File: src/rtl/fp51_loader_pkg.sv
// ============================================================================
// Module : fp51_loader_pkg
// Brief  : Shared codes, status and state encodings for the FP51 boot loader.
// Rev    : 1.0 - initial release
// ============================================================================
`default_nettype none

package fp51_loader_pkg;

  localparam logic [7:0] SYNC_BYTE = 8'h5A;
  localparam logic [7:0] CMD_LOAD  = 8'h01;
  localparam logic [7:0] CMD_RUN   = 8'h02;
  localparam logic [7:0] CMD_PAUSE = 8'h03;

  typedef enum logic [1:0] {
    STATUS_OK       = 2'd0,
    STATUS_BAD_CSUM = 2'd1,
    STATUS_TIMEOUT  = 2'd2,
    STATUS_BAD_CMD  = 2'd3
  } status_e;

  typedef enum logic [3:0] {
    S_IDLE       = 4'd0,
    S_CMD        = 4'd1,
    S_ADDR_H     = 4'd2,
    S_ADDR_L     = 4'd3,
    S_LEN        = 4'd4,
    S_CSUM       = 4'd5,
    S_STALL_WAIT = 4'd6,
    S_DATA       = 4'd7,
    S_RUN        = 4'd8,
    S_RESP       = 4'd9
  } state_e;

  function automatic logic is_valid_cmd(input logic [7:0] c);
    return (c == CMD_LOAD) || (c == CMD_RUN) || (c == CMD_PAUSE);
  endfunction

  function automatic logic accepts_byte(input state_e s);
    return s inside {S_IDLE, S_CMD, S_ADDR_H, S_ADDR_L, S_LEN, S_DATA, S_CSUM};
  endfunction

  // Inter-byte timer runs only while a frame is waiting on the byte source.
  function automatic logic timer_runs(input state_e s);
    return s inside {S_CMD, S_ADDR_H, S_ADDR_L, S_LEN, S_DATA, S_CSUM};
  endfunction

endpackage

`default_nettype wire

File: src/rtl/fp51_byte_to_word_packer.sv
// ============================================================================
// Module : fp51_byte_to_word_packer
// Brief  : Packs little-endian bytes into 32-bit words, one-cycle word strobe.
// Rev    : 1.0 - initial release
// ============================================================================
`default_nettype none

module fp51_byte_to_word_packer (
  input  logic        clk,
  input  logic        reset,
  input  logic        clear,
  input  logic        byte_valid,
  input  logic [7:0]  byte_data,
  output logic        word_last,
  output logic        word_valid,
  output logic [31:0] word_data
);

  logic [1:0]  idx_q, idx_d;
  logic [31:0] word_q, word_d;
  logic        valid_q, valid_d;

  // Shifting in from the top leaves the first byte in bits [7:0].
  always_comb begin
    idx_d   = idx_q;
    word_d  = word_q;
    valid_d = 1'b0;
    if (clear) begin
      idx_d = 2'd0;
    end else if (byte_valid) begin
      idx_d   = idx_q + 2'd1;
      word_d  = {byte_data, word_q[31:8]};
      valid_d = (idx_q == 2'd3);
    end
  end

  always_ff @(posedge clk or posedge reset) begin
    if (reset) begin
      idx_q   <= 2'd0;
      word_q  <= 32'd0;
      valid_q <= 1'b0;
    end else begin
      idx_q   <= idx_d;
      word_q  <= word_d;
      valid_q <= valid_d;
    end
  end

  assign word_last  = byte_valid && !clear && (idx_q == 2'd3);
  assign word_valid = valid_q;
  assign word_data  = word_q;

endmodule

`default_nettype wire

File: src/rtl/fp51_boot_loader_ctrl.sv
// ============================================================================
// Module : fp51_boot_loader_ctrl
// Brief  : Framed byte-stream loader: pauses FP51, writes code words, resumes.
// Rev    : 1.0 - initial release
// ============================================================================
`default_nettype none

module fp51_boot_loader_ctrl
  import fp51_loader_pkg::*;
#(
  parameter int PC_BITWIDTH    = 16,
  parameter int TIMEOUT_CYCLES = 1000000
) (
  input  logic                   clk,
  input  logic                   reset,
  input  logic                   rx_valid,
  input  logic [7:0]             rx_data,
  output logic                   rx_ready,
  input  logic                   debug_stall,
  output logic                   pause,
  output logic                   run_pulse,
  output logic                   inst_mem_we,
  output logic [PC_BITWIDTH-3:0] inst_mem_wr_addr,
  output logic [31:0]            inst_mem_data_in,
  output logic                   resp_valid,
  output logic [1:0]             resp_status,
  output logic                   busy
);

  localparam int AW = PC_BITWIDTH - 2;
  localparam int TW = $clog2(TIMEOUT_CYCLES);
  localparam logic [TW-1:0] TIMER_LAST = TW'(TIMEOUT_CYCLES - 1);

  state_e        state_q, state_d;
  status_e       resp_status_q, resp_status_d;
  logic [7:0]    cmd_q, cmd_d;
  logic [7:0]    len_q, len_d;
  logic [7:0]    csum_q, csum_d;
  logic [7:0]    word_cnt_q, word_cnt_d;
  logic [AW-1:0] base_q, base_d;
  logic [AW-1:0] wr_addr_q, wr_addr_d;
  logic [TW-1:0] timer_q, timer_d;
  logic          pause_q, pause_d;
  logic          run_pulse_q, run_pulse_d;
  logic          resp_valid_q, resp_valid_d;
  logic          busy_q, busy_d;
  logic          rx_ready_q, rx_ready_d;

  logic accept;
  logic timeout_hit;
  logic pk_byte_valid;
  logic pk_clear;
  logic pk_word_last;

  assign accept        = rx_valid && rx_ready_q;
  assign pk_byte_valid = accept && (state_q == S_DATA);
  assign pk_clear      = (state_q != S_DATA);
  // A byte landing on the terminal count cancels the timeout.
  assign timeout_hit   = timer_runs(state_q) && !accept && (timer_q == TIMER_LAST);

  fp51_byte_to_word_packer u_packer (
    .clk        (clk),
    .reset      (reset),
    .clear      (pk_clear),
    .byte_valid (pk_byte_valid),
    .byte_data  (rx_data),
    .word_last  (pk_word_last),
    .word_valid (inst_mem_we),
    .word_data  (inst_mem_data_in)
  );

  always_comb begin
    state_d       = state_q;
    resp_status_d = resp_status_q;
    cmd_d         = cmd_q;
    len_d         = len_q;
    csum_d        = csum_q;
    word_cnt_d    = word_cnt_q;
    base_d        = base_q;
    wr_addr_d     = wr_addr_q;
    pause_d       = pause_q;

    if (accept) begin
      timer_d = '0;
    end else if (timer_runs(state_q)) begin
      timer_d = timer_q + TW'(1);
    end else if (state_q == S_IDLE) begin
      timer_d = '0;
    end else begin
      timer_d = timer_q;
    end

    if (accept && (state_q inside {S_CMD, S_ADDR_H, S_ADDR_L, S_LEN, S_DATA})) begin
      csum_d = csum_q + rx_data;
    end

    case (state_q)
      S_IDLE: begin
        csum_d     = 8'd0;
        word_cnt_d = 8'd0;
        if (accept && (rx_data == SYNC_BYTE)) state_d = S_CMD;
      end
      S_CMD: begin
        if (accept) begin
          cmd_d = rx_data;
          if (is_valid_cmd(rx_data)) begin
            state_d = S_ADDR_H;
          end else begin
            state_d       = S_RESP;
            resp_status_d = STATUS_BAD_CMD;
          end
        end
      end
      S_ADDR_H: begin
        if (accept) begin
          base_d  = AW'({rx_data, 8'h00});
          state_d = S_ADDR_L;
        end
      end
      S_ADDR_L: begin
        if (accept) begin
          base_d  = base_q | AW'(rx_data);
          state_d = S_LEN;
        end
      end
      S_LEN: begin
        if (accept) begin
          len_d = rx_data;
          if (cmd_q == CMD_LOAD) begin
            pause_d = 1'b1;
            state_d = S_STALL_WAIT;
          end else begin
            state_d = S_CSUM;
          end
        end
      end
      S_STALL_WAIT: begin
        // Shared by LOAD (before payload) and PAUSE (after checksum).
        if (debug_stall) begin
          if (cmd_q == CMD_PAUSE) begin
            state_d       = S_RESP;
            resp_status_d = STATUS_OK;
          end else begin
            state_d = S_DATA;
          end
        end
      end
      S_DATA: begin
        if (pk_word_last) begin
          wr_addr_d  = base_q + AW'(word_cnt_q);
          word_cnt_d = word_cnt_q + 8'd1;
          // LEN=0 wraps to 255 here, giving 256 words.
          if (word_cnt_q == (len_q - 8'd1)) state_d = S_CSUM;
        end
      end
      S_CSUM: begin
        if (accept) begin
          if (rx_data != csum_q) begin
            state_d       = S_RESP;
            resp_status_d = STATUS_BAD_CSUM;
          end else if (cmd_q == CMD_PAUSE) begin
            pause_d = 1'b1;
            state_d = S_STALL_WAIT;
          end else if (cmd_q == CMD_RUN) begin
            pause_d = 1'b0;
            state_d = S_RUN;
          end else begin
            state_d       = S_RESP;
            resp_status_d = STATUS_OK;
          end
        end
      end
      S_RUN: begin
        state_d       = S_RESP;
        resp_status_d = STATUS_OK;
      end
      S_RESP: begin
        state_d = S_IDLE;
      end
      default: begin
        state_d = S_IDLE;
      end
    endcase

    if (timeout_hit) begin
      state_d       = S_RESP;
      resp_status_d = STATUS_TIMEOUT;
    end

    run_pulse_d  = (state_d == S_RUN);
    resp_valid_d = (state_d == S_RESP);
    busy_d       = (state_d != S_IDLE);
    rx_ready_d   = accepts_byte(state_d);
  end

  always_ff @(posedge clk or posedge reset) begin
    if (reset) begin
      state_q       <= S_IDLE;
      resp_status_q <= STATUS_OK;
      cmd_q         <= 8'd0;
      len_q         <= 8'd0;
      csum_q        <= 8'd0;
      word_cnt_q    <= 8'd0;
      base_q        <= '0;
      wr_addr_q     <= '0;
      timer_q       <= '0;
      pause_q       <= 1'b0;
      run_pulse_q   <= 1'b0;
      resp_valid_q  <= 1'b0;
      busy_q        <= 1'b0;
      rx_ready_q    <= 1'b0;
    end else begin
      state_q       <= state_d;
      resp_status_q <= resp_status_d;
      cmd_q         <= cmd_d;
      len_q         <= len_d;
      csum_q        <= csum_d;
      word_cnt_q    <= word_cnt_d;
      base_q        <= base_d;
      wr_addr_q     <= wr_addr_d;
      timer_q       <= timer_d;
      pause_q       <= pause_d;
      run_pulse_q   <= run_pulse_d;
      resp_valid_q  <= resp_valid_d;
      busy_q        <= busy_d;
      rx_ready_q    <= rx_ready_d;
    end
  end

  assign rx_ready         = rx_ready_q;
  assign pause            = pause_q;
  assign run_pulse        = run_pulse_q;
  assign inst_mem_wr_addr = wr_addr_q;
  assign resp_valid       = resp_valid_q;
  assign resp_status      = resp_status_q;
  assign busy             = busy_q;

endmodule

`default_nettype wire
File: config.mk
export PLATFORM = asap7
export DESIGN_NAME = fp51_boot_loader_ctrl
export DESIGN_NICKNAME = d
export VERILOG_FILES = /design/src/rtl/fp51_loader_pkg.sv /design/src/rtl/fp51_byte_to_word_packer.sv /design/src/rtl/fp51_boot_loader_ctrl.sv
export SDC_FILE = /design/constraint.sdc
export NUM_CORES = 1
export LEC_CHECK = 0
export BUFFER_PORTS_ARGS = -buffer_cell BUFx2_ASAP7_75t_R
export CAP_MARGIN = 40
export CORE_MARGIN = 1
export CORE_UTILIZATION = 55
export CORNER = TC
export CTS_CLUSTER_SIZE = 24
export DETAILED_ROUTE_END_ITERATION = 16
export PLACE_DENSITY = 0.81
export SLEW_MARGIN = 20
export SYNTH_ARGS = -nofsm -noshare
export SYNTH_HDL_FRONTEND = slang
export SYNTH_SLANG_ARGS = --single-unit
File: constraint.sdc
# times in ps, capacitances in fF
create_clock -name clk -period 1220 [get_ports clk]
set_input_delay 183 -clock clk [delete_from_list [all_inputs] [get_ports clk]]
set_output_delay 183 -clock clk [all_outputs]
set_load 5 [all_outputs]
# [Word level (Yosys, flattened, before mapping)]
# Cells that the tools add are included.
[totals] regBits=126 in_bits=12 out_inout_bits=54 elab_cells=149
[classes] n_addsub=6 eq_ne=43 mux=48 bitwise=2 n_reduce_logical=33
[op_table] op="2-to-1 mux 20 bit" n=3
[op_table] op="2-to-1 mux 4 bit" n=14
[op_table] op="case mux 4 bit (9 select lines)" n=1
[op_table] op="equality test 8 x 2 -> 1 bit, second input constant" n=4
[op_table] op="equality test 4 x 3 -> 1 bit, second input constant" n=7
[op_table] op="2-to-1 mux 14 bit" n=2
[op_table] op="case mux 14 bit (2 select lines)" n=1
[op_table] op="2-to-1 mux 2 bit" n=12
[op_table] op="2-to-1 mux 8 bit" n=3
[op_table] op="adder 20 x 1 -> 20 bit, second input constant" n=1
[op_table] op="equality test 20 bit, second input constant" n=1
[op_table] op="equality test 4 x 2 -> 1 bit, second input constant" n=4
[op_table] op="equality test 8 x 1 -> 1 bit, second input constant" n=2
[op_table] op="case mux 8 bit (2 select lines)" n=1
[op_table] op="!= test 3 bit, second input constant" n=5
[op_table] op="adder 14 x 8 -> 14 bit" n=1
[op_table] op="OR 14 x 8 -> 14 bit" n=1
[op_table] op="equality test 4 bit, second input constant" n=3
[op_table] op="!= test 2 bit, second input constant" n=6
[op_table] op="AND reduction 2 bit" n=5
[op_table] op="nonzero test 2 bit" n=5
[op_table] op="nonzero test 5 bit" n=2
[op_table] op="2-to-1 mux 1 bit" n=9
[op_table] op="adder 8 x 1 -> 8 bit, second input constant" n=1
[op_table] op="other kinds (26)" n=38

# [Logic depth before layout (Yosys ltp)]
[depth] ltp_word=9 mapped_depth=12 ltp_nobuf=12

# [Cells and area by module]
# From an unflattened synthesis, not the netlist that was laid out.
[hier_totals] hier_cells=727 area_unflattened_um2=104.057
[modules_own_cells] module="fp51_boot_loader_ctrl" instances=1 cells_each=572 area_each_um2=81.036 seq_area_each_um2=34.496
[modules_own_cells] module="fp51_byte_to_word_packer" instances=1 cells_each=155 area_each_um2=23.022 seq_area_each_um2=13.268

# [Worst setup path before layout]
# No wires, ideal clock.
[synth_timing] path_kind="input -> register" startpoint="input rx_data[0]" endpoint="register csum_q[7]" setup_ps=21.3 arrival_ps=483.9 required_time_ps=1198.7 slack_ps=714.8 stages=12 n_path_buf=1 cell_sequence="BUFx2 -> AND2x2 -> FAx1 -> MAJx2 -> INVx1 -> MAJx2 -> FAx1 -> MAJx2 -> MAJx2 -> XOR2x2 -> OA21x2 -> NOR2x1"
[synth_between] elab_chain_cells=3
[synth_lines] element="start: declaration" line_no="fp51_boot_loader_ctrl.sv:17" source="input logic [7:0] rx_data,"
[synth_lines] element="adder 8 bit" line_no="fp51_boot_loader_ctrl.sv:94" source="csum_d = csum_q + rx_data;"
[synth_lines] element="2-to-1 mux 8 bit" line_no="fp51_boot_loader_ctrl.sv:93" source="if (accept && (state_q inside {S_CMD, S_ADDR_H, S_ADDR_L, S_LEN, S_DATA})) begin"
[synth_lines] element="2-to-1 mux 8 bit" line_no="fp51_boot_loader_ctrl.sv:97" source="case (state_q)"
[synth_lines] element="end signal: assignment" line_no="fp51_boot_loader_ctrl.sv:217" source="csum_q <= csum_d;"
[synth_lines] element="end: declaration" line_no="fp51_boot_loader_ctrl.sv:38" source="logic [7:0] csum_q, csum_d;"
# Every way passes these cells. The select of a mux whose other input is x is not followed.
# A chain may end at the register's enable or synchronous reset.

# [Worst setup path in the final report]
[layout_timing] startpoint="input rx_valid" endpoint="register run_pulse_q, in the netlist run_pulse"
[layout_between] elab_chain_cells=8 word_cells_on_any_way=18 classes_between="eq/ne (1); mux (9); reduce/logical (8)"
[layout_lines] element="start: declaration" line_no="fp51_boot_loader_ctrl.sv:16" source="input logic rx_valid,"
[layout_lines] element="logical AND 1 bit *" line_no="fp51_boot_loader_ctrl.sv:55" source="assign accept = rx_valid && rx_ready_q;"
[layout_lines] element="logical AND 1 bit" line_no="fp51_boot_loader_ctrl.sv:56" source="assign pk_byte_valid = accept && (state_q == S_DATA);"
[layout_lines] element="logical AND 1 bit (2 in a row)" line_no="fp51_byte_to_word_packer.sv:49" source="assign word_last = byte_valid && !clear && (idx_q == 2'd3);"
[layout_lines] element="2-to-1 mux 4 bit" line_no="fp51_boot_loader_ctrl.sv:149" source="if (pk_word_last) begin"
[layout_lines] element="case mux 4 bit (9 select lines)" line_no="fp51_boot_loader_ctrl.sv:97"
[layout_lines] element="2-to-1 mux 4 bit *" line_no="fp51_boot_loader_ctrl.sv:185" source="if (timeout_hit) begin"
[layout_lines] element="equality test 4 bit *" line_no="fp51_boot_loader_ctrl.sv:190" source="run_pulse_d = (state_d == S_RUN);"
[layout_lines] element="named net run_pulse_d" line_no="fp51_boot_loader_ctrl.sv:44" source="logic run_pulse_q, run_pulse_d;"
[layout_lines] element="end signal: assignment" line_no="fp51_boot_loader_ctrl.sv:223" source="run_pulse_q <= run_pulse_d;"
[layout_lines] element="end: declaration" line_no="fp51_boot_loader_ctrl.sv:44"
# The timed path passes the listed nets; every way through them passes the cells marked *.

==> results_dict.tcl <==
set metrics [dict create \
    cts_root_buf "BUFx4" \
    cts_buffers 17 \
    synthCells 753 \
    post_cts.resized_instances 0 \
    status "finished, final reports clean" \
    power_leakage_nw 90.2 \
    track_usage_pct 9.39 \
    period_share_pct 46.2 \
    synth.most_common_cell "DFFASRHQNx1" \
    arrival_ps 624 \
    num-fill-cells 943 \
    power_w 0.000544 \
    avgViaCountPerCell 7.01 \
    fp.dieArea_um2 256 \
    post-route-drc-count 0 \
    rsz0062_at_grt "no" \
    gr-total-overflow 0 \
    netlist_area_um2 108 \
    grt_pass1_wl_um 3160 \
    clock_sinks 126 \
    diodes 0 \
    cts_tree "done" \
    synth-seq-area-share_pct 44.4 \
    synth_commonest_cells "126 x DFFASRHQNx1, 102 x INVx1, 73 x OA21x2" \
    hold_ws_ps 61.6 \
    ys_types 43 \
    worstMarginPinSlew_ps 227 \
    clock_path_buffers 2 \
    skew_ps 9.78 \
    fmax_mhz 1770 \
    grt_pass1_vias 6452 \
    ys_top_cells_by_area "DFFASRHQNx1 44%, OA21x2 6.9%, INVx1 4.1%, XNOR2x2 3.9%, XOR2x2 3.7%" \
    fp.dieH_um 16.0 \
    max_slew_margin_pct 29.1 \
    ys.flop_type "DFFASRHQNx1" \
    cp-end-kind "register" \
    min_period_ps 564 \
    p_per_area_nw_per_um2 4380 \
    synth.largest_area_cell "DFFASRHQNx1" \
    totalWireLength_um 1970 \
    fin_util_pct 64.8 \
    drtAntennaViolNets 0 \
    synth_area_per_cell_um2 0.143 \
    syn_to_final_growth_pct 15.6 \
    fp.dieW_um 16.0 \
    place_hpwl_um 1380 \
    drt_iter0_drc 269 \
    ys_seq_elements 126 \
    clk_latency_ps 88 \
    coreArea_um2 192 \
    io_buffers 65 \
    clkTransAtPathRegs_ps 16 \
    first_pass_iters 4 \
    startpoint_type "input port" \
    synth_top_area_share_pct 44.4 \
    crit_type "in -> reg" \
    routabilityCongestion 0.572 \
    post-cts-setup-buffers 0 \
    final-setup-viol-count 0 \
    worstPathMaxFanout 33 \
    fp-row-count 51 \
    routedWlPerCell_um 1.89 \
    htreeDepth 4 \
    worstPathRequired_ps 1281 \
    ys_async_sr_fraction_pct 100 \
    final.setup.tns_ps 0 \
    hold_violations 0 \
    cap_violations 0 \
    grt_max_degree 52 \
    holdBufCountCts 0 \
    nNetsFinal 944 \
    peakVddDrop_mv 1.59 \
    vias 7309 \
    start_util_pct 56.1 \
    hold_path.class "reg -> reg" \
    pin_count 66 \
    drive_above_1_share_pct 35.1 \
    slew_violations 0 \
    ys_warn_count 1 \
]
## path summary, 6_finish.rpt
kind,from,to,slack [ps],depth (start not counted)
setup reg to reg,state_q[2],run_pulse,664,7
min in group asynchronous,reset,inst_mem_wr_addr[12],109,2
setup / recovery,rx_valid,run_pulse,656,8
hold / removal,timer_q[15],timer_q[15],62,1
hold reg to reg,timer_q[15],timer_q[15],62,1
max in group asynchronous,reset,cmd_q[2],966,4
## final cells by class
cell class	instances	area [um^2]	share of cell area, %
timing repair buffer	68	5.41	4.35
inverter	106	4.74	3.81
clock buffer	19	3.72	2.99
sequential	126	47.8	38.4
multi-input combinational	482	52.2	42.0
tap	102	2.97	2.39
clock inverter	13	2.08	1.68
tie	126	5.51	4.43
## routing by layer
layer / GRT usage [%] / wire length [um]
M2: 22.6 / 724
M3: 18.4 / 988
M4: 2.68 / 207
M5: 2.51 / 48
M6: 0 / 0
M7: 0 / 0
## report_power, final
| part | switching [W] | internal (W) |
|---|---|---|
| combinational | 0.000123 | 0.000111 |
| sequential | 0.0000325 | 0.000152 |
| clock | 0.0000571 | 0.0000686 |
## registers in the layout, summed over array words and instances (netlist names), 2 cells and up
signal              count
u_packer.word_data     32
len_q                   8
base_q                 14
csum_q                  8
inst_mem_wr_addr       14
timer_q                20
u_packer.idx_q          2
cmd_q                   8
resp_status             2
state_q                 4
word_cnt_q              8
## layout by cell type, fill, tap and decap left out, types with 6 or more instances in the layout
master,instances
OR2x2,41
OR3x1,27
OR5x1,6
INVx1,101
OR4x1,10
BUFx2,65
AOI21x1,12
OAI21x1,21
MAJx2,12
DFFASRHQNx1,126
BUFx10,16
NOR2x1,21
XOR2x2,25
TIEHIx1,126
AO221x1,7
AND4x1,15
AND3x1,32
AND2x2,35
NAND2x1,43
XNOR2x2,26
OA21x2,73
OA211x2,7
AO21x1,36
## cells by family after synthesis
group	Yosys count	synth area share [%]
AO/OA/AOI/OAI	170	17.2
XOR/XNOR	52	7.76
adder cells (fa/ha/maj)	17	2.41
buffers and inverters	144	7.07
flip-flops	126	44.4
other	1	0.0406
AND/OR/NAND/NOR	243	21.1
## through the flow
step / std cells / area (um^2) / setup WS (ps)
2_1_floorplan: 878 / 113 / 698
3_3_place_gp: 1008 / 118 / 578
3_5_place_dp: 1010 / 119 / 576
4_1_cts: 1042 / 124 / 658
5_1_grt: 1042 / 124 / 646
6_report: 1042 / 124 / 656
## worst max-delay path, stage by stage
cell and delay [ps]:
BUFx2 27, INVx2 13, OR5x1 119, OR3x2 85, INVx2 66, AND5x2 48
AO21x2 31, AND5x2 43
Note: power is estimated with default switching activity, not from simulation.
